File: config.mk
export PLATFORM = ihp-sg13g2
export DESIGN_NAME = ram_port_arbiter
export DESIGN_NICKNAME = d
export VERILOG_FILES = /design/src/rtl/ram_port_arbiter.sv
export SDC_FILE = /design/constraint.sdc
export NUM_CORES = 1
export LEC_CHECK = 0
export ABC_CLOCK_PERIOD_IN_PS = 1300
export BUFFER_PORTS_ARGS = -buffer_cell sg13g2_buf_2
export CAP_MARGIN = 30
export CORE_MARGIN = 17
export CORE_UTILIZATION = 40
export DETAILED_ROUTE_END_ITERATION = 10
export PLACE_DENSITY = 0.7
export SLEW_MARGIN = 0
export SYNTH_ARGS = -nofsm -noshare
export SYNTH_HDL_FRONTEND = slang
export SYNTH_SLANG_ARGS = --single-unit
File: constraint.sdc
create_clock -name clk -period 1.3 [get_ports clk]
set_input_delay 0.13 -clock clk [delete_from_list [all_inputs] [get_ports clk]]
set_output_delay 0.13 -clock clk [all_outputs]
set_load 0.01 [all_outputs]
File: src/rtl/ram_port_arbiter.sv
// Two-requester arbiter/sequencer for a single-port RAM: one command per grant, two cycles per access.
// Define RAMARB_FIXED_PRIO_EN for fixed A-over-B priority; default is round-robin.
module ram_port_arbiter #(
    parameter int AW = 10,
    parameter int DW = 10
) (
    input  logic          clk,
    input  logic          reset,
    input  logic          a_req,
    input  logic          a_we,
    input  logic [AW-1:0] a_addr,
    input  logic [DW-1:0] a_wdata,
    output logic          a_gnt,
    output logic          a_done,
    output logic [DW-1:0] a_rdata,
    input  logic          b_req,
    input  logic          b_we,
    input  logic [AW-1:0] b_addr,
    input  logic [DW-1:0] b_wdata,
    output logic          b_gnt,
    output logic          b_done,
    output logic [DW-1:0] b_rdata,
    output logic          ram_we,
    output logic [AW-1:0] ram_address,
    output logic [DW-1:0] ram_wdata,
    input  logic [DW-1:0] ram_rdata,
    output logic          busy
);

    typedef enum logic {IDLE, ACCESS} state_t;

    state_t        state_q, state_d;
    logic          ownerB_q, ownerB_d;
    logic          ramWe_q, ramWe_d;
    logic [AW-1:0] ramAddr_q, ramAddr_d;
    logic [DW-1:0] ramWdata_q, ramWdata_d;
    logic          aGnt_q, aGnt_d, bGnt_q, bGnt_d;
    logic          aDone_q, aDone_d, bDone_q, bDone_d;
    logic [DW-1:0] aRdata_q, aRdata_d, bRdata_q, bRdata_d;
    logic          pickB;

`ifdef RAMARB_FIXED_PRIO_EN
    assign pickB = ~a_req;
`else
    // lastB_q remembers who won last; it starts at B so A wins the first tie.
    logic lastB_q;

    assign pickB = b_req & (~a_req | ~lastB_q);

    always_ff @(posedge clk or posedge reset) begin
        if (reset) begin
            lastB_q <= 1'b1;
        end else if (state_q == IDLE && (a_req || b_req)) begin
            lastB_q <= pickB;
        end
    end
`endif

    always_ff @(posedge clk or posedge reset) begin
        if (reset) begin
            state_q    <= IDLE;
            ownerB_q   <= 1'b0;
            ramWe_q    <= 1'b0;
            ramAddr_q  <= '0;
            ramWdata_q <= '0;
            aGnt_q     <= 1'b0;
            bGnt_q     <= 1'b0;
            aDone_q    <= 1'b0;
            bDone_q    <= 1'b0;
            aRdata_q   <= '0;
            bRdata_q   <= '0;
        end else begin
            state_q    <= state_d;
            ownerB_q   <= ownerB_d;
            ramWe_q    <= ramWe_d;
            ramAddr_q  <= ramAddr_d;
            ramWdata_q <= ramWdata_d;
            aGnt_q     <= aGnt_d;
            bGnt_q     <= bGnt_d;
            aDone_q    <= aDone_d;
            bDone_q    <= bDone_d;
            aRdata_q   <= aRdata_d;
            bRdata_q   <= bRdata_d;
        end
    end

    // The RAM port registers double as the command latch; the address and data hold in IDLE.
    always_comb begin
        state_d    = state_q;
        ownerB_d   = ownerB_q;
        ramWe_d    = 1'b0;
        ramAddr_d  = ramAddr_q;
        ramWdata_d = ramWdata_q;
        aGnt_d     = 1'b0;
        bGnt_d     = 1'b0;
        aDone_d    = 1'b0;
        bDone_d    = 1'b0;
        aRdata_d   = aRdata_q;
        bRdata_d   = bRdata_q;
        case (state_q)
            IDLE: begin
                if (a_req || b_req) begin
                    state_d    = ACCESS;
                    ownerB_d   = pickB;
                    ramWe_d    = pickB ? b_we    : a_we;
                    ramAddr_d  = pickB ? b_addr  : a_addr;
                    ramWdata_d = pickB ? b_wdata : a_wdata;
                    aGnt_d     = ~pickB;
                    bGnt_d     = pickB;
                end
            end
            ACCESS: begin
                state_d = IDLE;
                if (ownerB_q) begin
                    bDone_d = 1'b1;
                    if (!ramWe_q) bRdata_d = ram_rdata;
                end else begin
                    aDone_d = 1'b1;
                    if (!ramWe_q) aRdata_d = ram_rdata;
                end
            end
            default: state_d = IDLE;
        endcase
    end

    assign a_gnt       = aGnt_q;
    assign b_gnt       = bGnt_q;
    assign a_done      = aDone_q;
    assign b_done      = bDone_q;
    assign a_rdata     = aRdata_q;
    assign b_rdata     = bRdata_q;
    assign ram_we      = ramWe_q;
    assign ram_address = ramAddr_q;
    assign ram_wdata   = ramWdata_q;
    assign busy        = (state_q == ACCESS);

endmodule

=== Word level (Yosys, flattened, before mapping) ===
Cells that the tools add are included.

* Output and inout bits: 46
* Input port bits: 56
* Register bits: 48
* Word-level logic and storage cells: 40

* Bitwise logic cells: 8
* Multiplexer cells: 15
* Reduce and logical (&&, ||, !) cells: 5

{| class="wikitable"
|+ Operator list
! cell !! number
|-
| 10-bit 2-to-1 mux || 2
|-
| 1-bit 2-to-1 mux || 12
|-
| 1-bit inverter || 6
|-
| 3-bit AND reduction || 2
|-
| 1-bit case mux with 2 select lines || 1
|-
| 2-bit AND reduction || 1
|-
| 1-bit AND || 1
|-
| 1-bit logical AND || 1
|-
| 1-bit logical OR || 1
|-
| 1-bit OR || 1
|}

=== Depth between registers and ports, before layout ===
Gate-level depths: netlist of the first run.

* Depth in word-level cells: 6
* Depth in mapped cells: 6
* Mapped depth without buffers: 5

=== Least setup slack after synthesis of the first run ===
Ideal clock, no wire load.

* Kind: register to register
* Start: register state_q (netlist: busy)
* End: register aRdata_q[0] (netlist: a_rdata[0])
* Data required time: 1.178 ns
* Clock period less this slack: 0.803 ns
* Arrival: 0.681 ns
* Stages on the path, launching flop included: 5
* Path buffers: 1
* Library setup time: 0.122 ns
* Slack: 0.497 ns
* Path through: dfrbpq_1 -> inv_4 -> nor3_1 -> buf_4 -> mux2_1

* Longest elaborated chain between the ends: 1

{| class="wikitable"
|+ Ends and longest elaborated chain
! element !! line !! text
|-
| start, declared || 32 || <nowiki>state_t state_q, state_d;</nowiki>
|-
| start signal, assigned || 73 || <nowiki>state_q <= state_d;</nowiki>
|-
| 3-bit AND reduction (no source line) || - ||
|-
| end signal, assigned || 82 || <nowiki>aRdata_q <= aRdata_d;</nowiki>
|-
| end, declared || 39 || <nowiki>logic [DW-1:0] aRdata_q, aRdata_d, bRdata_q, bRdata_d;</nowiki>
|}

No other way between the ends.
A chain may end at the register's enable or synchronous reset.

=== Worst setup path in the final report of the first run ===
* Start: register state_q (netlist: busy)
* End: register ramAddr_q[2] (netlist: ram_address[2])

* Longest elaborated chain between the ends: 2

{| class="wikitable"
|+ Ends and longest elaborated chain
! element !! line !! text
|-
| 1-bit inverter (no source line) || - ||
|-
| 2-bit AND reduction (no source line) || - ||
|-
| end signal, assigned || 76 || <nowiki>ramAddr_q <= ramAddr_d;</nowiki>
|-
| end, declared || 35 || <nowiki>logic [AW-1:0] ramAddr_q, ramAddr_d;</nowiki>
|}

No other way between the ends.

==> results summary, run 1 <==
The count of port buffers added during placement came out at 101. The I/O pin count came out at 102. The startpoint kind of the worst setup timing path is a flop.

The post-synthesis instance total is approximately 180. The endpoint identified for the worst register-to-register timing path is ram_address[2]. The number of max-slew violations in the final report is 0. The number of max-fanout violations in the final report is 0. The number of inserted filler cells in the final layout is 519. The area share of the leading cell type in the synthesized netlist came out at a little over three fifths. By area the synthesized netlist is led by dfrbpq_1, mux2_1, a22oi_1.

The area of the placeable core is 9120 µm². The power per standard cell area is between 800 and 900 nW/µm². The latest clock arrival within the worst-skew pair is between 0.2 and 0.25 ns. The global-route track usage on Metal3 is roughly a tenth.

The violation count after the first detailed-route iteration came out at between 100 and 150. The fraction of the yosys area taken by sequential cells is 62.8%. The post-route DRC violation count is 0. For hold timing, the worst endpoint is ram_wdata[3]. At the pin with the least slew margin, the transition time is around 0.23 ns. The post-layout minimum cycle time is 1.01 ns. The via count of the first global-routing pass came out at roughly 1700. The worst slack on hold paths is roughly 0.061 ns. The number of cell instances on the worst register-to-register path is 6. The Metal2 wire length is approximately 4400 µm. The synthesized net count came out at 231. The total negative slack for setup checks is 0 ns. The Metal4 layer usage reported by global route came out at 0%. The post-route fraction of the period consumed by the critical path is between 70% and 80%. The number of well taps came out at 0.

Summed over all layers, the routed wires come to about 7900 µm. The number of vias after detailed routing is approximately 1600. In this run the post-CTS setup repair buffer count came out at 0. The register bit total from synthesis is 48. The leakage power total is 296 nW. Detailed placement ended at an HPWL of approximately 6500 µm.

The final RePlAce weighted congestion came out at 0.505. The Metal2 global-route usage came out at between 10% and 20%. The run finished with clean final reports.

The worst path buffer plus inverter count came out at 3. The largest fanout of any net on the critical path is 8. The largest single stage delay on the critical path is 0.24 ns. Across the run, the number of max-cap violations was 0. The number of buffers created by CTS came out at 9. The pre-CTS setup slack is between 0.2 and 0.3 ns. The largest net degree at the start of global routing came out at 9. The starting utilization of the core area came out at roughly 40%. The maximum buffer depth of the clock tree is 2. Derived from the worst setup path, the maximum achievable clock frequency is around 990 MHz. The signal on the critical path passes through inv_4 > o21ai_1 > buf_1 > buf_1 > a21oi_1 > a22oi_1. The area of the mapped netlist is 3740 µm². The die extent in y came out at 131 µm. The library cell occupying the most area in the post-synthesis netlist is dfrbpq_1.

In the layout the commonest cells are buf_2, dfrbpq_1, buf_1. Data on the critical path is required at its endpoint by about 1.4 ns. The cell family contributing the most delay on the critical path is buffers and inverters. The relative area change from synthesis to final layout came out at 28.8%. The global-route wire length before repair is between 10000 and 15000 µm. The arrival time at the worst endpoint is 1.12 ns. Setup repair after global routing left no endpoint under its margin. Using the TritonRoute via totals, the vias-per-cell ratio works out to around 5.3. The hold buffer count at CTS came out at 0.

The clock-pin transition on the worst setup and hold timing paths is ~0.050 ns. The floorplan row count is 25. After the last flow step, the layout net total stands at about 360. The wire length on Metal3 came out at 3390 µm.

The full die area came out at 17100 µm². The maximum clock skew at final layout is between 0.003 and 0.004 ns. The share of final-layout standard cells stronger than drive strength 1 came out at 39.9%. On the critical path, the stage with the largest delay is an instance of dfrbpq_1. TritonCTS built the clock tree.

The count of final hold-check violations is 0. In the synthesized netlist the dominant register cell turns out to be dfrbpq_1. In this run the worst hold path is classified as in2reg. The die outline width came out at about 130 µm. In this run the register-to-register setup slack is about 0.29 ns. The layer flagged by global routing as most heavily used is Metal2. In this run the most critical hold path is launched from a_wdata[3]. The post-cts sizing count came out at 0. The headroom to the max-slew limit is approximately 90%. The TritonCTS sink count came out at 48. The worst-case setup margin in the final layout is 0.289 ns. The library cell used most frequently in the layout, excluding fill and tap cells, is buf_2. The total overflow reported by the global router is 0.

The antenna violation net count after detailed routing came out at 0. The worst-case IR drop observed on VDD is 0.00361 V. The repair_antennas step left the layout with diodes totalling 0. The initial antenna violation count is 0. The worst register-to-register path begins at busy. The total number of yosys warnings came out at 1. Wire segments on Metal4 add up to 90 µm in the final route. The number of cells on the worst hold path came out at 3. The combined global-route utilization of all metal layers came out at under 10%. Among the stages of the critical path, the cell type that occurs most often is buf_1. The count of TritonRoute iterations in the first routing pass is 4. The H-tree depth came out at 3.

After synthesis, the netlist uses 23 different library cells. The total of endpoints with negative setup slack in the final report is 0. The setup path with the least slack is of type reg2reg.

STA classifies the critical path endpoint as a flop. The per-cell routed wire length came out at between 20 and 30 µm. The average size of a mapped cell is about 21 µm². The tree is rooted in a buf_4.
worst max path at each step:
stage / slack, ns / depth (start not counted) / endpoint / start
finish: 0.29 / 6 / ram_address[2] / busy
global route: 0.20 / 6 / ram_address[2] / busy
CTS: 0.28 / 6 / ram_address[2] / busy
detailed placement: 0.28 / 6 / ram_address[2] / b_req
global placement: 0.27 / 6 / ram_address[4] / b_req
floorplan: 0.12 / 1 / a_done / reset
kinds of logic (layout without fill, tap and decap cells):
logic type	Yosys count	after routing	share of synthesized area [%]
buffers and inverters	32	160	8.24
DFF	48	48	62.8
and+or+nand+nor	33	33	7.37
AOI/OAI and AO/OA	42	42	11.9
muxes	20	20	9.69
synth_stat cells (2+ instances only):
cell / count
nand2_1: 22
dfrbpq_1: 48
inv_1: 20
buf_4: 3
a21o_1: 2
buf_2: 3
a21oi_1: 15
mux2_1: 20
a21oi_2: 4
a22oi_1: 20
nand3_1: 2
buf_8: 5
metal layers:
metal	share of wire [%]	up-vias
Metal3	43	24
Metal2	56	700
Metal5	0	-
Metal1	-	889
Metal4	1.1	0
tightest hold or removal path: cells and delay by family:
kind                   cells  cell delay (ns)
AO/OA/AOI/OAI              1             0.05
buffers and inverters      1             0.06
AND/OR/NAND/NOR            1             0.03
registers in the layout, indices dropped and copies added, names as in the netlist:
register / count
a_gnt: 1
b_rdata: 10
b_gnt: 1
a_rdata: 10
lastB_q: 1
ram_we: 1
ram_wdata: 10
busy: 1
ram_address: 10
b_done: 1
ownerB_q: 1
a_done: 1
per-stage QoR:
| stage | cells | cell area (µm²) | total power, mW | utilization (%) |
|---|---|---|---|---|
| floorplan | 175 | 3740 | 3.16 | - |
| global placement | 294 | 4690 | 3.60 | 51.5 |
| detailed placement | 294 | 4690 | 3.62 | 51.5 |
| CTS | 303 | 4820 | 4.18 | 52.9 |
| global route | 303 | 4820 | 4.32 | 52.9 |
| finish | 303 | 4820 | 4.14 | 52.9 |
report_power, final:
group	total [mW]	internal [mW]	switching [mW]
Clock	0.562	0.254	0.308
Sequential	2.67	2.54	0.135
Combinational	0.899	0.490	0.409
Total	4.14	3.28	0.852
area by class of cell:
| type | instances | area, µm² | share of cell area [%] |
|---|---|---|---|
| clock buffer | 9 | 131 | 2.71 |
| inverter | 21 | 120 | 2.48 |
| multi-input combinational | 95 | 1090 | 22.5 |
| timing repair buffer | 130 | 1140 | 23.6 |
| sequential | 48 | 2350 | 48.8 |
(Power assumes the default switching activity.)
==> inputs of run 2 (changes only) <==
- ABC_CLOCK_PERIOD_IN_PS: 1300 -> 940
- clock period: 1.3 -> 0.94 ns (I/O delays scaled with it)
==> results summary, run 2 (synthesized netlist as in run 1, its figures left out) <==
The slew at the pin closest to its max-slew limit is 0.222 ns (-0.0126 ns). The final cell count without fillers came to 298 (-1.7%). The run finished with clean final reports. The count of TritonRoute iterations in the first routing pass is 4 (unchanged). The share of final-layout standard cells stronger than drive strength 1 was 45.3% (+5.4 points).

The floorplan row count is 25 (unchanged). TritonCTS built the clock tree. The fraction of power consumed by the clock network came out at 13.2% (-0.4 points). STA classifies the critical path endpoint as a flop. The hold path startpoint is a_wdata[9]. The number of vias after detailed routing came out at 1589 (-1.5%). The total overflow reported by the global router is 0 (unchanged). The I/O pin count came out at 102 (unchanged). The number of inserted filler cells in the final layout came out at 516 (-0.58%). The area of the placeable core came out at 9120 µm² (unchanged). The antenna violation net count after detailed routing came to 0 (unchanged). The tightest min-delay check is of the in2reg type. The combined global-route utilization of all metal layers came out at 6.43% (+0.071 points). The pre-CTS setup slack is 0.0365 ns (-0.244 ns). The number of buffers created by CTS is 9 (unchanged). The largest net degree at the start of global routing came out at 9 (unchanged). The launching point of the worst reg2reg path is lastB_q.

The clock-pin transition on the worst setup and hold timing paths was 0.04 ns (about the same). The power share of the sequential group came out at 64.6% (about the same). The full die area came out at 17100 µm² (unchanged). The H-tree depth is 3 (unchanged). Clock tree synthesis selected as its root buffer the cell buf_4. The post-route fraction of the period consumed by the critical path is 91.6% (+14 points). The data required time of the worst path came out at 1.04 ns (-0.37 ns). The leakage power total came out at 296 nW (about the same). The number of maximum-capacitance violations came out at 0 (unchanged). The count of final hold-check violations is 0 (unchanged). The switching power as a share of total power is 20.3% (-0.30 points). The latest clock arrival within the worst-skew pair is 0.22 ns (about the same). The starting utilization of the core area is 41.1% (unchanged). The critical path startpoint is lastB_q. The die extent in y came out at 131 µm (unchanged). The worst voltage drop across the vdd grid is 0.0167 V (+360%).

The post-route DRC violation count came out at 0 (unchanged). The half-perimeter wire length of the detailed placement result came out at 6580 µm (+0.79%). The total of endpoints with negative setup slack in the final report is 0 (unchanged). The wire length after detailed routing is 7910 µm (+0.60%). The portion of total power attributed to combinational logic is 22.2% (+0.5 points).

The worst-case register-to-register setup slack is 0.08 ns (-0.21 ns). The headroom to the max-slew limit came out at 91.1% (+0.50 points). The die outline width came out at 131 µm (unchanged). The maximum buffer depth of the clock tree is 2 (unchanged). The arrival time at the worst endpoint came to 0.96 ns (-0.16 ns). The maximum achievable frequency came out at 1160 MHz (+17%). The TritonCTS sink count came out at 48 (unchanged).

The final RePlAce weighted congestion is 0.506 (+0.28%). The count of buffers added by post-CTS timing repair for setup is 0 (unchanged). The count of port buffers added during placement was 101 (unchanged). The area taken by flip-flops and latches was 2350 µm² (unchanged). The power dissipated by switching net loads came out at 1.16 mW (+37%). The multi-input gate area in the final layout is 1090 µm² (unchanged). The largest fanout of any net on the critical path is 8 (unchanged). The maximum clock skew at final layout is 0.00337 ns (-0.0000136 ns). The per-cell routed wire length is 26.5 µm (+2.3%).

The hold buffer count at CTS came out at 0 (unchanged). The ratio of routed vias to standard cells is 5.33 (+0.16%). The initial antenna violation count came out at 0 (unchanged).

The total negative slack for setup checks is 0 ns (unchanged). The number of max-fanout violations in the final report came to 0 (unchanged). The violation count after the first detailed-route iteration was 86 (-25%). The critical path in this run is classified as reg2reg. The cell total after placement was 289 (-1.7%). STA classifies the critical path startpoint as a flop. Compared with the post-synthesis result, the final layout area differs by 30.0%. The number of max-slew violations in the final report came to 0 (unchanged).

The commonest non-fill, non-tap cell in the layout is buf_2. The worst-case setup margin in the final layout is 0.0789 ns (-0.211 ns). The number of nets in the layout was 356 (-1.4%). The number of well taps is 0 (unchanged). Setup repair after global routing left no endpoint under its margin. The global-route wire length before repair came out at 12000 µm (+3.1%).

The diode insertion count for antenna repair is 0 (unchanged). The library cells used most frequently in the layout, excluding fill and tap cells, are buf_2, dfrbpq_1, nand2_1. The via count of the first global-routing pass is 1729 (-0.35%).

The internal power is 4.57 mW (+39%). The post-layout minimum cycle time came out at 0.861 ns (-0.149 ns). The power per standard cell area came out at 1180 nW/µm² (+37%). The worst slack on hold paths came out at 0.0337 ns (-0.0273 ns).
run 2: cell count changes in the layout (fill, tap and decap cells not counted), sizes merged:
cell and delta:
buf -5
run 2: worst paths after layout:
kind / end / cells after the start
setup / recovery: ram_address[3] / 5
hold / removal: ram_wdata[9] / 3
setup reg to reg: ram_address[3] / 5
hold reg to reg: ram_wdata[1] / 2
max in group asynchronous: ram_address[7] / 3
min in group asynchronous: ram_address[2] / 2
run 2: area by class of cell:
cell class | count | share of cell area [%]
sequential | 48 | 48.3
multi-input combinational | 95 | 22.3
inverter | 21 | 2.50
clock buffer | 9 | 2.68
timing repair buffer | 125 | 24.3
run 2: power groups by stage:
stage | Clock (mW) | Combinational (mW) | Sequential [mW]
6_report | 0.755 | 1.27 | 3.71
5_1_grt | 0.865 | 1.39 | 3.75
4_1_cts | 0.789 | 1.30 | 3.71
3_5_place_dp | 0 | 1.29 | 3.74
3_3_place_gp | 0 | 1.26 | 3.73
2_1_floorplan | 0 | 0.541 | 3.82
run 2: routing by layer:
| layer | global-route usage, % | vias up | wire [µm] |
|---|---|---|---|
| Metal5 | 0 | - | 0 |
| Metal4 | 0 | 0 | 169 |
| Metal3 | 10.2 | 22 | 3530 |
| Metal2 | 16.3 | 682 | 4210 |
| Metal1 | - | 885 | - |
run 2: critical path, stage by stage, from the launching register on:
cell      delay (ns)
dfrbpq_1        0.19
nand2b_2        0.10
and2_2          0.16
buf_4           0.14
a21oi_1         0.08
a22oi_1         0.07
run 2: metrics by stage:
step / total power [mW] / utilization [%] / area, µm²
floorplan: 4.37 / - / 3750
global placement: 4.99 / 51.9 / 4730
detailed placement: 5.03 / 51.9 / 4730
CTS: 5.79 / 53.3 / 4860
global route: 6.01 / 53.4 / 4870
finish: 5.73 / 53.4 / 4870
run 2: what timing repair did:
item	4_1_cts	5_1_grt
setup endpoints to repair	0	20
endpoints found under the hold margin	0	0
resized for setup	0	5
